**src/rtl/accum_seq_ctrl.sv**
```systemverilog
// rtl/accum_seq_ctrl.sv - burst sequencer driving a 3-stage pipelined accumulator
module accum_seq_ctrl #(
    parameter int LEN_W  = 8,
    parameter int SIZEIN = 16
) (
    input  logic              clk,
    input  logic              rst,
    input  logic              start,
    input  logic [LEN_W-1:0]  len,
    input  logic              abort,
    input  logic              in_valid,
    output logic              in_ready,
    output logic              acc_ce1,
    output logic              acc_ce2,
    output logic              acc_ce3,
    output logic              acc_clear_and_go,
    output logic              acc_clear,
    input  logic [SIZEIN:0]   acc_out,
    output logic              res_valid,
    output logic [SIZEIN:0]   res_data,
    input  logic              res_ready,
    output logic              busy,
    output logic              err
);

    localparam logic [1:0] S_IDLE  = 2'd0;
    localparam logic [1:0] S_RUN   = 2'd1;
    localparam logic [1:0] S_DRAIN = 2'd2;
    localparam logic [1:0] S_HOLD  = 2'd3;

    logic [1:0]       r_state;
    logic [LEN_W-1:0] r_remaining;
    logic             r_first_pend;
    logic             r_v1, r_first1, r_last1;
    logic             r_v2, r_first2, r_last2;
    logic             r_err;

    logic w_run;
    logic w_accept;
    logic w_last_accept;
    logic w_ce3;

    assign w_run         = (r_state == S_RUN);
    assign w_accept      = w_run & in_valid & ~abort & ~rst;
    assign w_last_accept = w_accept & (r_remaining == LEN_W'(1));
    assign w_ce3         = r_v2 & ~abort & ~rst;

    // Reset and abort gate every output combinationally so nothing leaks in that cycle.
    assign in_ready         = w_run & ~abort & ~rst;
    assign acc_ce1          = w_accept;
    assign acc_ce2          = r_v1 & ~abort & ~rst;
    assign acc_ce3          = w_ce3;
    assign acc_clear_and_go = w_ce3 & r_first2;
    assign acc_clear        = rst | abort;
    assign res_valid        = (r_state == S_HOLD) & ~abort & ~rst;
    assign res_data         = rst ? '0 : acc_out;
    assign busy             = (r_state != S_IDLE) & ~rst;
    assign err              = r_err & ~rst;

    always_ff @(posedge clk) begin
        if (rst) begin
            r_state      <= S_IDLE;
            r_remaining  <= '0;
            r_first_pend <= 1'b0;
            r_v1         <= 1'b0;
            r_first1     <= 1'b0;
            r_last1      <= 1'b0;
            r_v2         <= 1'b0;
            r_first2     <= 1'b0;
            r_last2      <= 1'b0;
            r_err        <= 1'b0;
        end else begin
            r_err <= (r_state == S_IDLE) & start & ~abort & (len == '0);
            if (abort) begin
                r_state      <= S_IDLE;
                r_remaining  <= '0;
                r_first_pend <= 1'b0;
                r_v1         <= 1'b0;
                r_first1     <= 1'b0;
                r_last1      <= 1'b0;
                r_v2         <= 1'b0;
                r_first2     <= 1'b0;
                r_last2      <= 1'b0;
            end else begin
                // Tags ride alongside the valid bit so bubbles never disturb them.
                r_v1     <= w_accept;
                r_first1 <= w_accept & r_first_pend;
                r_last1  <= w_last_accept;
                r_v2     <= r_v1;
                r_first2 <= r_first1;
                r_last2  <= r_last1;
                case (r_state)
                    S_IDLE: begin
                        if (start && (len != '0)) begin
                            r_state      <= S_RUN;
                            r_remaining  <= len;
                            r_first_pend <= 1'b1;
                        end
                    end
                    S_RUN: begin
                        if (w_accept) begin
                            r_remaining  <= r_remaining - LEN_W'(1);
                            r_first_pend <= 1'b0;
                            if (w_last_accept) begin
                                r_state <= S_DRAIN;
                            end
                        end
                    end
                    S_DRAIN: begin
                        if (r_v2 && r_last2) begin
                            r_state <= S_HOLD;
                        end
                    end
                    default: begin
                        if (res_ready) begin
                            r_state <= S_IDLE;
                        end
                    end
                endcase
            end
        end
    end

endmodule

```
**config.mk**
```make
export PLATFORM = ihp-sg13g2
export DESIGN_NAME = accum_seq_ctrl
export DESIGN_NICKNAME = d
export VERILOG_FILES = /design/src/rtl/accum_seq_ctrl.sv
export SDC_FILE = /design/constraint.sdc
export NUM_CORES = 1
export LEC_CHECK = 0
export BUFFER_PORTS_ARGS = -buffer_cell sg13g2_buf_2
export CORE_MARGIN = 20
export CORE_UTILIZATION = 52
export CTS_CLUSTER_SIZE = 6
export DETAILED_ROUTE_END_ITERATION = 10
export HOLD_SLACK_MARGIN = 0.12
export PLACE_DENSITY = 0.87
export SLEW_MARGIN = 25
export SYNTH_ARGS = -nofsm -noshare
export SYNTH_HDL_FRONTEND = slang
export SYNTH_SLANG_ARGS = --single-unit
```
**constraint.sdc**
```tcl
create_clock -name clk -period 3.17 [get_ports clk]
set_input_delay 0.1585 -clock clk [delete_from_list [all_inputs] [get_ports clk]]
set_output_delay 0.1585 -clock clk [all_outputs]
set_load 0.01 [all_outputs]
```
### Word-level counts from Yosys, hierarchy flattened

Cells that the tools add are included.

* memories kept: 0
* bits in read-only memories: 0
* latch bits: 0
* word-level logic and storage cells: 65
* bits of input ports: 31
* register bits: 18
* bits in writable memories: 0
* output and inout port bits: 26

* magnitude comparators: 0
* shift operators: 0
* bitwise gates (word level): 22
* equality and inequality tests: 8
* muxes and demuxes: 13
* $mul: 0
* divide/modulo/power cells: 0
* $add $sub $neg: 1
* reductions and logical operators: 11

Operators with widths (count)
* 1-bit bitwise AND: 19
* 17-bit two-way mux: 1
* 8-bit two-way mux: 2
* 8-bit one-hot mux with 2 select lines: 1
* 2-bit two-way mux: 5
* 8-bit by 1-bit == test with 1-bit output (second input constant): 1
* 8-bit logical NOT: 1
* 8-bit nonzero test: 1
* 8-bit by 1-bit subtractor with 8-bit output (second input constant): 1
* 2-bit by 1-bit != test with 1-bit output (second input constant): 3
* 2-bit one-hot mux with 3 select lines: 1
* 5-bit AND reduction: 1
* 2-bit == test (second input constant): 2
* 2-bit nonzero test: 2
* 4-bit nonzero test: 1
* 3-bit AND reduction: 1
* 2-bit by 1-bit == test with 1-bit output (second input constant): 1
* 1-bit logical AND: 2
* 2-bit logical NOT: 1
* 1-bit two-way mux: 2
* 2-bit != test (second input constant): 1
* 1-bit inverter: 2
* 1-bit one-hot mux with 2 select lines: 1
* 2-bit OR reduction: 1
* 1-bit OR: 1

### Logic depth before layout (Yosys ltp)

Gate-level depths: netlist of run 1.

* depth in word-level cells: 8
* gate-level depth with buffers: 8
* gate-level depth less buffers: 5

### Worst setup path before layout of run 1

No wires, ideal clock.

* kind: register to register
* start: reg r_state[0]
* end: reg r_remaining[4]
* buffers on the path: 3
* path slack: 2100 ps
* period minus slack after synthesis: 1070 ps
* arrival time: 943 ps
* required time: 3043 ps
* setup time: 127 ps
* cell stages (with the launch flop): 9
* cell sequence: dfrbpq_1 -> buf_8 -> nor2b_2 -> and3_1 -> buf_8 -> a21oi_2 -> buf_8 -> or2_1 -> a21oi_1

* word-level cells in the longest chain between the ends: 6
* elaborated cells between the ends (all ways): 10
* classes of those cells: eq/ne (3); mux (1); bitwise (3); reduce/logical (3)

Ends and longest elaborated chain
* start: declaration: RTL line 31 `logic [1:0] r_state;`
* start signal: assignment: RTL line 62 `r_state <= S_IDLE;`
* start signal: assignment: RTL line 75 `r_state <= S_IDLE;`
* start signal: assignment: RTL line 95 `r_state <= S_RUN;`
* 2-bit by 1-bit == test with 1-bit output: RTL line 43 `assign w_run = (r_state == S_RUN);`
* 1-bit bitwise AND (3 in series): RTL line 44 `assign w_accept = w_run & in_valid & ~abort & ~rst;`
* named net acc_ce1: RTL line 13 `output logic acc_ce1,`
* 2-bit by 1-bit != test with 1-bit output (no source line)
* 3-bit AND reduction (no source line)
* end signal: assignment: RTL line 96 `r_remaining <= len;`
* end signal: assignment: RTL line 102 `r_remaining <= r_remaining - LEN_W'(1);`
* end: declaration: RTL line 32 `logic [LEN_W-1:0] r_remaining;`

The timed path passes the listed nets, and every way through them passes these cells.
A chain may end at the register's enable or synchronous reset.

### Worst setup path after layout of run 1

* start: reg r_state[0]
* end: reg r_remaining[7]

* word-level cells in the longest chain between the ends: 6
* elaborated cells between the ends (all ways): 10
* classes of those cells: eq/ne (3); mux (1); bitwise (3); reduce/logical (3)

Ends and longest elaborated chain (RTL line)
* 2-bit by 1-bit == test with 1-bit output: 43, 92
* 1-bit bitwise AND (3 in series): 44
* 2-bit by 1-bit != test with 1-bit output (no source line)
* 3-bit AND reduction (no source line)

Parallel ways exist; a longest one is shown, timed or not.

==> parameters.txt, run 1 <==
Parameter                              Value

Global route
  Overall routing resource usage    0.0689
  Number of antenna violations at the first check in global routing    0
  Maximum number of pins on one net before global-route repair    9
  First-pass GRT wire length    7.74 mm
  Global Route Metal3 Usage    0.100
  Fraction of Metal2 tracks used by global routing    0.184
  Global-route track usage on Metal4    0.00232
  Via count of the first global-routing pass    1104
  GR Overflow Total    0
  Layer with the highest usage after global routing    Metal2

Logic synthesis
  Portion of the post-synthesis area used by sequential elements    0.441
  Number of cells produced by synthesis    134
  Predominant post-synthesis flop cell    sg13g2_dfrbpq_1
  Distinct cell type count after synthesis    27
  Fraction of the mapped netlist area in compound gates    0.135
  Post-synthesis instance area    2000 um2
  Seq cells post-synth    18
  Count of yosys warnings during synthesis    1
  Avg Synthesized Cell Area    14.9 um2
  Share of the synthesized netlist area taken by xor and xnor gates    0
  Mux contribution to synthesized area    0.0272
  Dominant combinational cell family by area after synthesis    simple AND/OR/NAND/NOR gates
  Synthesized-area fraction occupied by and/or/nand/nor cells    0.326

Layout
  Fin util    0.764
  Final instance area    2660 um2
  Share of final-layout standard cells stronger than drive strength 1    0.301
  Final antenna diode count    0
  Filler cell count in the final layout    174
  Count of placed standard cells in the final layout, fillers left out    216
  Layout overhead on the synthesized area    33.1%
  Net total in the final layout    247

STA
  RSZ-0062 raised after global routing    false
  Worst slew pin tran    0.230 ns
  Number of max-slew violations in the final report    0
  Final total negative setup slack    0 ns
  Setup violators final    0
  Clock Skews    0.00735 ns
  Highest clock rate    721 MHz
  Post-route fraction of the period consumed by the critical path    0.437
  Shortest period the worst path allows    1.39 ns
  Final worst hold slack    0.167 ns
  Final Hold Fails    0
  Max-fanout violation count    0
  Slew headroom    0.908
  Final critical-path setup slack    1.78 ns

Drt
  Iteration-0 DRC count of the detailed router    124
  Number of antenna-violating nets in the routed design    0
  Metal3 routed WL    2.11 mm
  Routed Metal4 length    272 um
  Final WL    5.14 mm
  Detailed-route via count    1179
  Detail-routed net length per standard cell    23.8 um
  DRC violations left    0
  Detail-routed via count per cell    5.46
  Wire length the detailed router placed on Metal2    2.76 mm
  1st-pass router iterations    4

Die
  Tap cells    0
  Ports placed on the boundary    57
  Placement Rows    15
  Vertical die dimension    102 um
  Area of the core    3480 um2
  Die width    102 um
  Effective utilization at floorplan    0.574
  Die outline area    10400 um2

Worst setup path
  Worst Path Class, Setup    flop to flop
  Category of the worst setup path launch point    flop
  Kind of end point of the critical path    flop
  Maximum fanout along the worst path    8
  Req. time, crit path    3.24 ns
  Arrival time worst endpoint    1.46 ns

Clock network
  Inserted Clock Buffers    5
  Latest clock arrival within the worst-skew pair    0.19 ns
  Number of H-tree levels    2
  Clock Sinks    18
  Clock buffer depth    2
  TritonCTS clock tree    done
  Clock Pin Slew Worst Setup and Hold Paths    0.06 ns
  Total of cells resized after clock tree synthesis    0
  Cell chosen for the clock root    sg13g2_buf_2

Place
  Post-placement cell count    208
  Setup WS pre-CTS    1.82 ns
  Number of buffer cells added on primary ports    56
  Area post-placement    2590 um2
  Placed wire-length estimate after detailed placement    4.37 mm
  Final weighted congestion in routability-driven placement    0.651

Pwr
  Cell leakage power    65.0 nW
  Total power per unit cell area    176 nW/um2
  Largest voltage drop on the vdd net    1.06 mV
  Post-route total power    0.469 mW

Worst hold path
  Hold/Removal Path Class    input port to flop

Run status
  Outcome    finished, final reports clean

Run
  Max capacitance violation total    0
-- layout by cell type, fill, tap and decap left out --
master                synthesis  routed
sg13g2_a21o_2                 1       1
sg13g2_a21oi_1               11      11
sg13g2_a21oi_2                1       1
sg13g2_a221oi_1               2       2
sg13g2_a22oi_1                2       2
sg13g2_and2_1                 9       9
sg13g2_and3_1                 3       3
sg13g2_buf_1                  5       9
sg13g2_buf_2                  0      61
sg13g2_dfrbpq_1              18      18
sg13g2_dlygate4sd3_1          0       1
sg13g2_inv_1                  5       7
sg13g2_mux2_1                 3       3
sg13g2_nand2_1                8       8
sg13g2_nand2b_1               5       5
sg13g2_nand3_1                1       1
sg13g2_nand4_1                1       1
sg13g2_nor2_1                12      12
sg13g2_nor2_2                 1       1
sg13g2_nor2b_1               19      19
sg13g2_nor2b_2                1       1
sg13g2_nor3_1                 4       4
sg13g2_nor4_1                 4       4
sg13g2_o21ai_1               10      10
sg13g2_or2_1                  2       2
sg13g2_or3_1                  1       1
sg13g2_or4_1                  1       1
sg13g2_tiehi                  1      18
-- worst max-delay path: stages (launching register included) --
cell and delay [ns]:
sg13g2_dfrbpq_1 0.20, sg13g2_buf_1 0.14, sg13g2_nor2b_2 0.23, sg13g2_and3_1 0.24, sg13g2_a21oi_2 0.08, sg13g2_buf_1 0.16, sg13g2_o21ai_1 0.14, sg13g2_a21oi_1 0.08
-- cell families after synthesis --
family	Yosys count
other cells	1
mux	3
buf+inv	13
flops	18
compound gates	27
simple gates	72
-- worst paths after layout --
check | depth (start not counted) | endpoint | startpoint | slack (ns)
setup reg to reg | 7 | r_remaining[7] | r_state[0] | 1.78
hold reg to reg | 1 | r_last2 | r_last1 | 0.26
hold / removal | 3 | r_err | start | 0.17
setup / recovery | 7 | r_remaining[7] | r_state[0] | 1.78
-- metal layers --
metal	vias up	part of all wire
Metal1	608	-
Metal3	57	0.41
Metal5	-	0.00039
Metal4	2	0.053
Metal2	512	0.54
-- final cells by class --
type	instances	area, um2	share of cell area
multi-input combinational	102	976	0.367
sequential	18	882	0.331
inverter	5	27.2	0.0102
clock inverter	2	10.9	0.00409
clock buffer	5	45.4	0.0170
timing repair buffer	66	590	0.222
tie	18	131	0.0491
-- power by group --
part | total [mW] | internal, mW | switching [mW]
clock | 0.0847 | 0.0333 | 0.0514
sequential | 0.314 | 0.311 | 0.00256
combinational | 0.0703 | 0.0336 | 0.0366
-- registers in the layout, indices dropped and copies added (netlist names) --
name	flops
r_first1	1
r_state	2
r_remaining	8
r_last2	1
r_first_pend	1
r_v2	1
r_err	1
r_first2	1
r_last1	1
r_v1	1
-- Yosys cell counts, drive strengths merged (3+ instances only) --
master	number	area, um2
and3	3	38.1
nor3	4	36.3
nand2b	5	45.4
mux2	3	54.4
nor2b	20	185
o21ai	10	90.7
nor4	4	43.5
dfrbpq	18	882
and2	9	81.6
buf	8	107
nand2	8	58.1
nor2	13	98.0
inv	5	27.2
a21oi	12	114
-- what timing repair did --
item,4_1_cts,5_1_grt
hold buffers,1,0
hold endpoints to repair,1,0
setup buffers,0,0
No activity file was read; power rests on OpenSTA's default activity.
==> run 2, diff against run 1 <==
CORE_UTILIZATION = 48   (was 52)
PLACE_DENSITY = 0.81   (was 0.87)
clock period = 1.35 ns   (was 3.17 ns; I/O delays follow)
==> run 2 against run 1 <==
  * Sequential share of layout area shrank 1.2 points
  * Critical path depth shrank 1
  * Die area grew 5.0%
  * Utilization shrank 5.3 points
  * Highest routed layer is now Metal4
==> parameters.txt, run 2 (same netlist as run 1, synthesis figures left out) <==
Parameter                              Value

Worst setup path
  End of the worst register-to-register path    r_remaining[4] (was r_remaining[7])
  Minimum setup slack among reg-to-reg paths    0.18 ns (was 1.78 ns)
  Worst R2R Start    r_state[0] (unchanged)
  Worst Path Class, Setup    input port to flop (was flop to flop)
  Kind of end point of the critical path    flop (unchanged)
  Category of the worst setup path launch point    input port (was flop)
  Logic depth of the worst register-to-register path    7 (unchanged)
  Maximum fanout along the worst path    5 (was 8)
  Arrival time worst endpoint    1.30 ns (was 1.46 ns)
  Req. time, crit path    1.40 ns (was 3.24 ns)

Global route
  First-pass GRT wire length    7.54 mm (was 7.74 mm)
  Number of antenna violations at the first check in global routing    0 (unchanged)
  Maximum number of pins on one net before global-route repair    9 (unchanged)
  GR Overflow Total    0 (unchanged)
  Overall routing resource usage    0.0652 (was 0.0689)
  Via count of the first global-routing pass    1071 (was 1104)

Pwr
  Switching part of the total    0.191 (was 0.193)
  Post-route total power    1.11 mW (was 0.469 mW)
  Psw    0.212 mW (was 0.0906 mW)
  Combinational share of power    0.155 (was 0.150)
  Internal power summed over all cells    0.895 mW (was 0.378 mW)
  Clock power frac    0.179 (was 0.181)
  Sequential group share of total power    0.667 (was 0.670)
  Cell leakage power    84.7 nW (was 65.0 nW)
  Total power per unit cell area    400 nW/um2 (was 176 nW/um2)
  Largest voltage drop on the vdd net    2.96 mV (was 1.06 mV)

Drt
  Routed Metal4 length    207 um (was 272 um)
  Detail-routed net length per standard cell    22.9 um (was 23.8 um)
  Metal3 routed WL    2.09 mm (was 2.11 mm)
  DRC violations left    0 (unchanged)
  1st-pass router iterations    4 (unchanged)
  Final WL    5.09 mm (was 5.14 mm)
  Number of antenna-violating nets in the routed design    0 (unchanged)
  Detailed-route via count    1186 (was 1179)
  Iteration-0 DRC count of the detailed router    93 (was 124)
  Detail-routed via count per cell    5.34 (was 5.46)
  Wire length the detailed router placed on Metal2    2.80 mm (was 2.76 mm)
  Top routing layer in use    Metal4 (was Metal5)

Place
  Number of buffer cells added on primary ports    56 (unchanged)
  Final weighted congestion in routability-driven placement    0.619 (was 0.651)
  Placed wire-length estimate after detailed placement    4.13 mm (was 4.37 mm)

Clock network
  Clock Pin Slew Worst Setup and Hold Paths    0.06 ns (about the same)
  Latest clock arrival within the worst-skew pair    0.19 ns (about the same)
  TritonCTS clock tree    done (unchanged)
  Clock Sinks    18 (unchanged)
  Inserted Clock Buffers    5 (unchanged)
  Cell chosen for the clock root    sg13g2_buf_2 (unchanged)
  Number of H-tree levels    2 (unchanged)
  Clock buffer depth    2 (unchanged)

Die
  Vertical die dimension    105 um (was 102 um)
  Placement Rows    16 (was 15)
  Tap cells    0 (unchanged)
  Die width    105 um (was 102 um)
  Effective utilization at floorplan    0.514 (was 0.574)
  Die outline area    10900 um2 (was 10400 um2)
  Area of the core    3890 um2 (was 3480 um2)
  Ports placed on the boundary    57 (unchanged)

Worst hold path
  Hold/Removal Path Class    input port to flop (unchanged)
  Startpoint of the tightest hold check path    len[4] (was start)
  End point of the most critical hold path    r_remaining[4] (was r_err)
  Hold path depth    4 (was 3)

Layout
  Final antenna diode count    0 (unchanged)
  Layout overhead on the synthesized area    38.3% (was 33.1%)
  Most used cells in the layout excluding fill and tap cells    61 x sg13g2_buf_2, 19 x sg13g2_nor2b_1, 18 x sg13g2_dfrbpq_1, 18 x sg13g2_tiehi, 12 x sg13g2_nor2_1 (unchanged)
  Share of final-layout standard cells stronger than drive strength 1    0.302 (was 0.301)
  Flip-flop count of the largest register, all copies and words added    8 (unchanged)
  Net total in the final layout    253 (was 247)
  Register name with the most flops    r_remaining (unchanged)
  Largest registers    r_remaining (8), r_state (2) (unchanged)
  Most frequent standard cell in the layout excluding fill and tap cells    sg13g2_buf_2 (unchanged)

STA
  RSZ-0062 raised after global routing    false (unchanged)
  Setup violators final    0 (unchanged)
  Highest clock rate    803 MHz
  Clock Skews    0.00421 ns (was 0.00735 ns)
  Max-fanout violation count    0 (unchanged)
  Shortest period the worst path allows    1.24 ns
  Number of max-slew violations in the final report    0 (unchanged)
  Slew headroom    0.908 (about the same)
  Final total negative setup slack    0 ns (unchanged)
  Final Hold Fails    0 (unchanged)
  Worst slew pin tran    0.230 ns (about the same)
  Final worst hold slack    0.158 ns (was 0.167 ns)
  Post-route fraction of the period consumed by the critical path    0.922

Run status
  Outcome    finished, final reports clean (unchanged)

Run
  Max capacitance violation total    0 (unchanged)
## run 2: cell count changes in the layout (fill, tap and decap cells not counted)
cell / change
sg13g2_nand2_1: -1
sg13g2_nand2_2: +1
sg13g2_dlygate4sd3_1: +5
sg13g2_buf_1: +1
sg13g2_nor4_1: -1
sg13g2_nor4_2: +1
## run 2: critical path: stages
cell and delay, ns:
sg13g2_dlygate4sd3_1 0.36, sg13g2_buf_2 0.09, sg13g2_nor4_2 0.15, sg13g2_nand2_2 0.11, sg13g2_dlygate4sd3_1 0.41, sg13g2_nor4_1 0.11
## run 2: timing repair
| action | CTS | global route |
|---|---|---|
| gates resized for setup | 0 | 2 |
| setup buffers | 0 | 0 |
| hold buffers | 4 | 2 |
| endpoints found under the setup margin | 0 | 4 |
| hold endpoints to repair | 5 | 1 |
## run 2: how the worst max path moves through the flow
stage,to,from
finish,r_err,len[0]
global route,r_err,len[0]
CTS,r_remaining[5],len[0]
detailed placement,r_remaining[4],r_state[0]
global placement,r_remaining[6],len[6]
floorplan,r_remaining[4],r_state[0]
## run 2: layout make-up
type                       count  area [um2]
clock inverter                 2        10.9
multi-input combinational    102         991
clock buffer                   5        45.4
inverter                       5        27.2
timing repair buffer          72         679
tie                           18         131
fill                         200        1120
sequential                    18         882
## run 2: through the flow
stage,util,cells,area [um2],worst slack (ns)
after detailed placement,0.667,209,2600,0.200
after CTS,0.699,220,2720,0.0641
final,0.711,222,2770,0.105
after global placement,0.667,209,2600,0.264
after global routing,0.711,222,2770,0.0486
after floorplan,-,151,2120,0.280
## run 2: metal layers
metal   vias to the layer above  track usage
Metal1                      620            -
Metal2                      527        0.181
Metal3                       39       0.0921
Metal4                        0            0
Metal5                        -            0
## run 2: power by group through the flow
stage / sequential (mW) / clock, mW / combinational (mW)
4_1_cts: 0.737 / 0.207 / 0.166
2_1_floorplan: 0.747 / 0 / 0.0960
3_5_place_dp: 0.750 / 0 / 0.158
5_1_grt: 0.737 / 0.231 / 0.185
3_3_place_gp: 0.750 / 0 / 0.153
6_report: 0.738 / 0.198 / 0.171
==> run 3, diff against run 2 <==
--- a/config.mk
+++ b/config.mk
@@ -13,3 +13,3 @@
 export HOLD_SLACK_MARGIN = 0.12
-export PLACE_DENSITY = 0.81
+export PLACE_DENSITY = 0.84
 export SLEW_MARGIN = 25
==> constraint.sdc (replaced) <==
create_clock -name clk -period 1.35 [get_ports clk]
set_input_delay 0.27 -clock clk [delete_from_list [all_inputs] [get_ports clk]]
set_output_delay 0.27 -clock clk [all_outputs]
set_load 0.01 [all_outputs]
==> run 3 against run 2 <==
  * Global-route usage down 0.13 points
  * Worst hold slack improved by 0.090 ns
  * Sequential cell count unchanged
  * Die area unchanged
  * Critical path depth unchanged
  * Critical path type is now input port to primary output
  * Critical endpoint is now in_ready
  * Highest routed layer is now Metal5
==> parameters.txt, run 3 (same netlist as run 1, synthesis figures left out) <==
Parameter                              Value

Run status
  Outcome    finished, final reports clean (unchanged)

STA
  RSZ-0062 raised after global routing    false (unchanged)
  Setup violators final    0 (unchanged)
  Shortest period the worst path allows    1.17 ns (was 1.24 ns)
  Clock Skews    0.00619 ns (was 0.00421 ns)
  Final critical-path setup slack    0.183 ns (was 0.105 ns)
  Slew headroom    0.906 (was 0.908)
  Highest clock rate    857 MHz (was 803 MHz)
  Number of max-slew violations in the final report    0 (unchanged)
  Post-route fraction of the period consumed by the critical path    0.865 (was 0.922)
  Final total negative setup slack    0 ns (unchanged)
  Worst slew pin tran    0.237 ns (was 0.230 ns)
  Final Hold Fails    0 (unchanged)
  Max-fanout violation count    0 (unchanged)

Layout
  Share of final-layout standard cells stronger than drive strength 1    0.304 (was 0.302)
  Net total in the final layout    248 (was 253)
  Register name with the most flops    r_remaining (unchanged)
  Layout overhead on the synthesized area    33.1% (was 38.3%)
  Count of placed standard cells in the final layout, fillers left out    217 (was 222)
  Most frequent standard cell in the layout excluding fill and tap cells    sg13g2_buf_2 (unchanged)
  Flip-flop count of the largest register, all copies and words added    8 (unchanged)
  Filler cell count in the final layout    196 (was 200)
  Fin util    0.684 (was 0.711)
  Final antenna diode count    0 (unchanged)
  Largest registers    r_remaining (8), r_state (2) (unchanged)
  Most used cells in the layout excluding fill and tap cells    62 x sg13g2_buf_2, 19 x sg13g2_nor2b_1, 18 x sg13g2_dfrbpq_1, 18 x sg13g2_tiehi, 12 x sg13g2_nor2_1 (was 61 x sg13g2_buf_2, 19 x sg13g2_nor2b_1, 18 x sg13g2_dfrbpq_1, 18 x sg13g2_tiehi, 12 x sg13g2_nor2_1)
  Final instance area    2660 um2 (was 2770 um2)

Worst hold path
  Hold path depth    2 (was 4)
  Hold/Removal Path Class    input port to flop (unchanged)
  End point of the most critical hold path    r_v1 (was r_remaining[4])
  Startpoint of the tightest hold check path    in_valid (was len[4])

Drt
  Detail-routed via count per cell    5.22 (was 5.34)
  Detail-routed net length per standard cell    22.7 um (was 22.9 um)
  Number of antenna-violating nets in the routed design    0 (unchanged)
  Final WL    4.92 mm (was 5.09 mm)
  1st-pass router iterations    4 (unchanged)
  DRC violations left    0 (unchanged)
  Iteration-0 DRC count of the detailed router    46 (was 93)
  Detailed-route via count    1132 (was 1186)

Worst setup path
  Maximum fanout along the worst path    8 (was 5)
  Minimum setup slack among reg-to-reg paths    0.19 ns (was 0.18 ns)
  Req. time, crit path    1.08 ns (was 1.40 ns)
  Logic depth of the worst register-to-register path    5 (was 7)
  Worst R2R Start    r_remaining[4] (was r_state[0])
  Category of the worst setup path launch point    input port (unchanged)
  Worst Path Class, Setup    input port to primary output (was input port to flop)
  End of the worst register-to-register path    r_state[0] (was r_remaining[4])
  Arrival time worst endpoint    0.90 ns (was 1.30 ns)
  Kind of end point of the critical path    primary output (was flop)

Clock network
  Latest clock arrival within the worst-skew pair    0.18 ns (was 0.19 ns)
  Buffers inserted during post-CTS setup optimization    0 (unchanged)
  Clock Pin Slew Worst Setup and Hold Paths    0.06 ns (about the same)
  Inserted Clock Buffers    5 (unchanged)
  Total of cells resized after clock tree synthesis    0 (unchanged)
  Cell chosen for the clock root    sg13g2_buf_2 (unchanged)
  TritonCTS clock tree    done (unchanged)
  Clock buffer depth    2 (unchanged)
  Hold buffers post-CTS    0 (was 4)
  Number of H-tree levels    2 (unchanged)
  Clock Sinks    18 (unchanged)

Pwr
  Largest voltage drop on the vdd net    3.69 mV (was 2.96 mV)
  Cell leakage power    93.0 nW (was 84.7 nW)
  Total power per unit cell area    410 nW/um2 (was 400 nW/um2)

Global route
  Number of antenna violations at the first check in global routing    0 (unchanged)
  GR Overflow Total    0 (unchanged)
  Via count of the first global-routing pass    1105 (was 1071)
  Overall routing resource usage    0.0639 (was 0.0652)
  First-pass GRT wire length    7.38 mm (was 7.54 mm)
  Maximum number of pins on one net before global-route repair    9 (unchanged)

Place
  Area post-placement    2610 um2 (was 2600 um2)
  Placed wire-length estimate after detailed placement    4.17 mm (was 4.13 mm)
  Post-placement cell count    210 (was 209)
  Setup WS pre-CTS    0.0992 ns (was 0.200 ns)
  Final weighted congestion in routability-driven placement    0.633 (was 0.619)
  Number of buffer cells added on primary ports    56 (unchanged)

Die
  Vertical die dimension    105 um (unchanged)
  Ports placed on the boundary    57 (unchanged)
  Die width    105 um (unchanged)
  Area of the core    3890 um2 (unchanged)
  Tap cells    0 (unchanged)
  Die outline area    10900 um2 (unchanged)
  Placement Rows    16 (unchanged)
  Effective utilization at floorplan    0.514 (unchanged)

Run
  Max capacitance violation total    0 (unchanged)
run 3: through the flow:
stage | total power, mW | hold WS, ns
2_1_floorplan | 0.843 | 0.244
3_3_place_gp | 0.904 | 0.247
3_5_place_dp | 0.909 | 0.249
5_1_grt | 1.14 | 0.221
6_report | 1.09 | 0.247
4_1_cts | 1.10 | 0.237
run 3: layout make-up:
cell class / count / area, um2 / area share
tie cells: 18 / 131 / 0.0491
clock inverters: 2 / 10.9 / 0.00409
multi-input cells: 102 / 976 / 0.367
flip-flops and latches: 18 / 882 / 0.331
inverters: 5 / 27.2 / 0.0102
clock buffers: 5 / 45.4 / 0.0170
repair buffers: 67 / 590 / 0.222
run 3: worst max-delay path by stage:
stage,startpoint,to,slack [ns]
6_report,rst,in_ready,0.18
2_1_floorplan,r_state[0],r_remaining[4],0.28
4_1_cts,rst,in_ready,0.16
3_3_place_gp,len[2],r_remaining[4],0.12
3_5_place_dp,len[2],r_remaining[7],0.1
5_1_grt,rst,in_ready,0.05
run 3: worst max-delay path, stage by stage:
cell,delay (ns)
sg13g2_buf_2,0.08
sg13g2_nor2_2,0.07
sg13g2_buf_1,0.15
sg13g2_inv_1,0.13
sg13g2_nor2_1,0.09
sg13g2_buf_2,0.10
run 3: power breakdown:
group	switching, mW	internal, mW	total [mW]
sequential	0.00657	0.732	0.738
combinational	0.0827	0.0786	0.161
clock	0.115	0.0780	0.193
total	0.204	0.888	1.09
run 3: routing by layer:
layer / track usage / vias up / wire [um] / share of wire
Metal1: - / 612 / - / -
Metal2: 0.155 / 492 / 2310 / 0.47
Metal5: 0 / - / 7 / 0.0014
Metal3: 0.106 / 26 / 2460 / 0.50
Metal4: 0 / 2 / 148 / 0.030
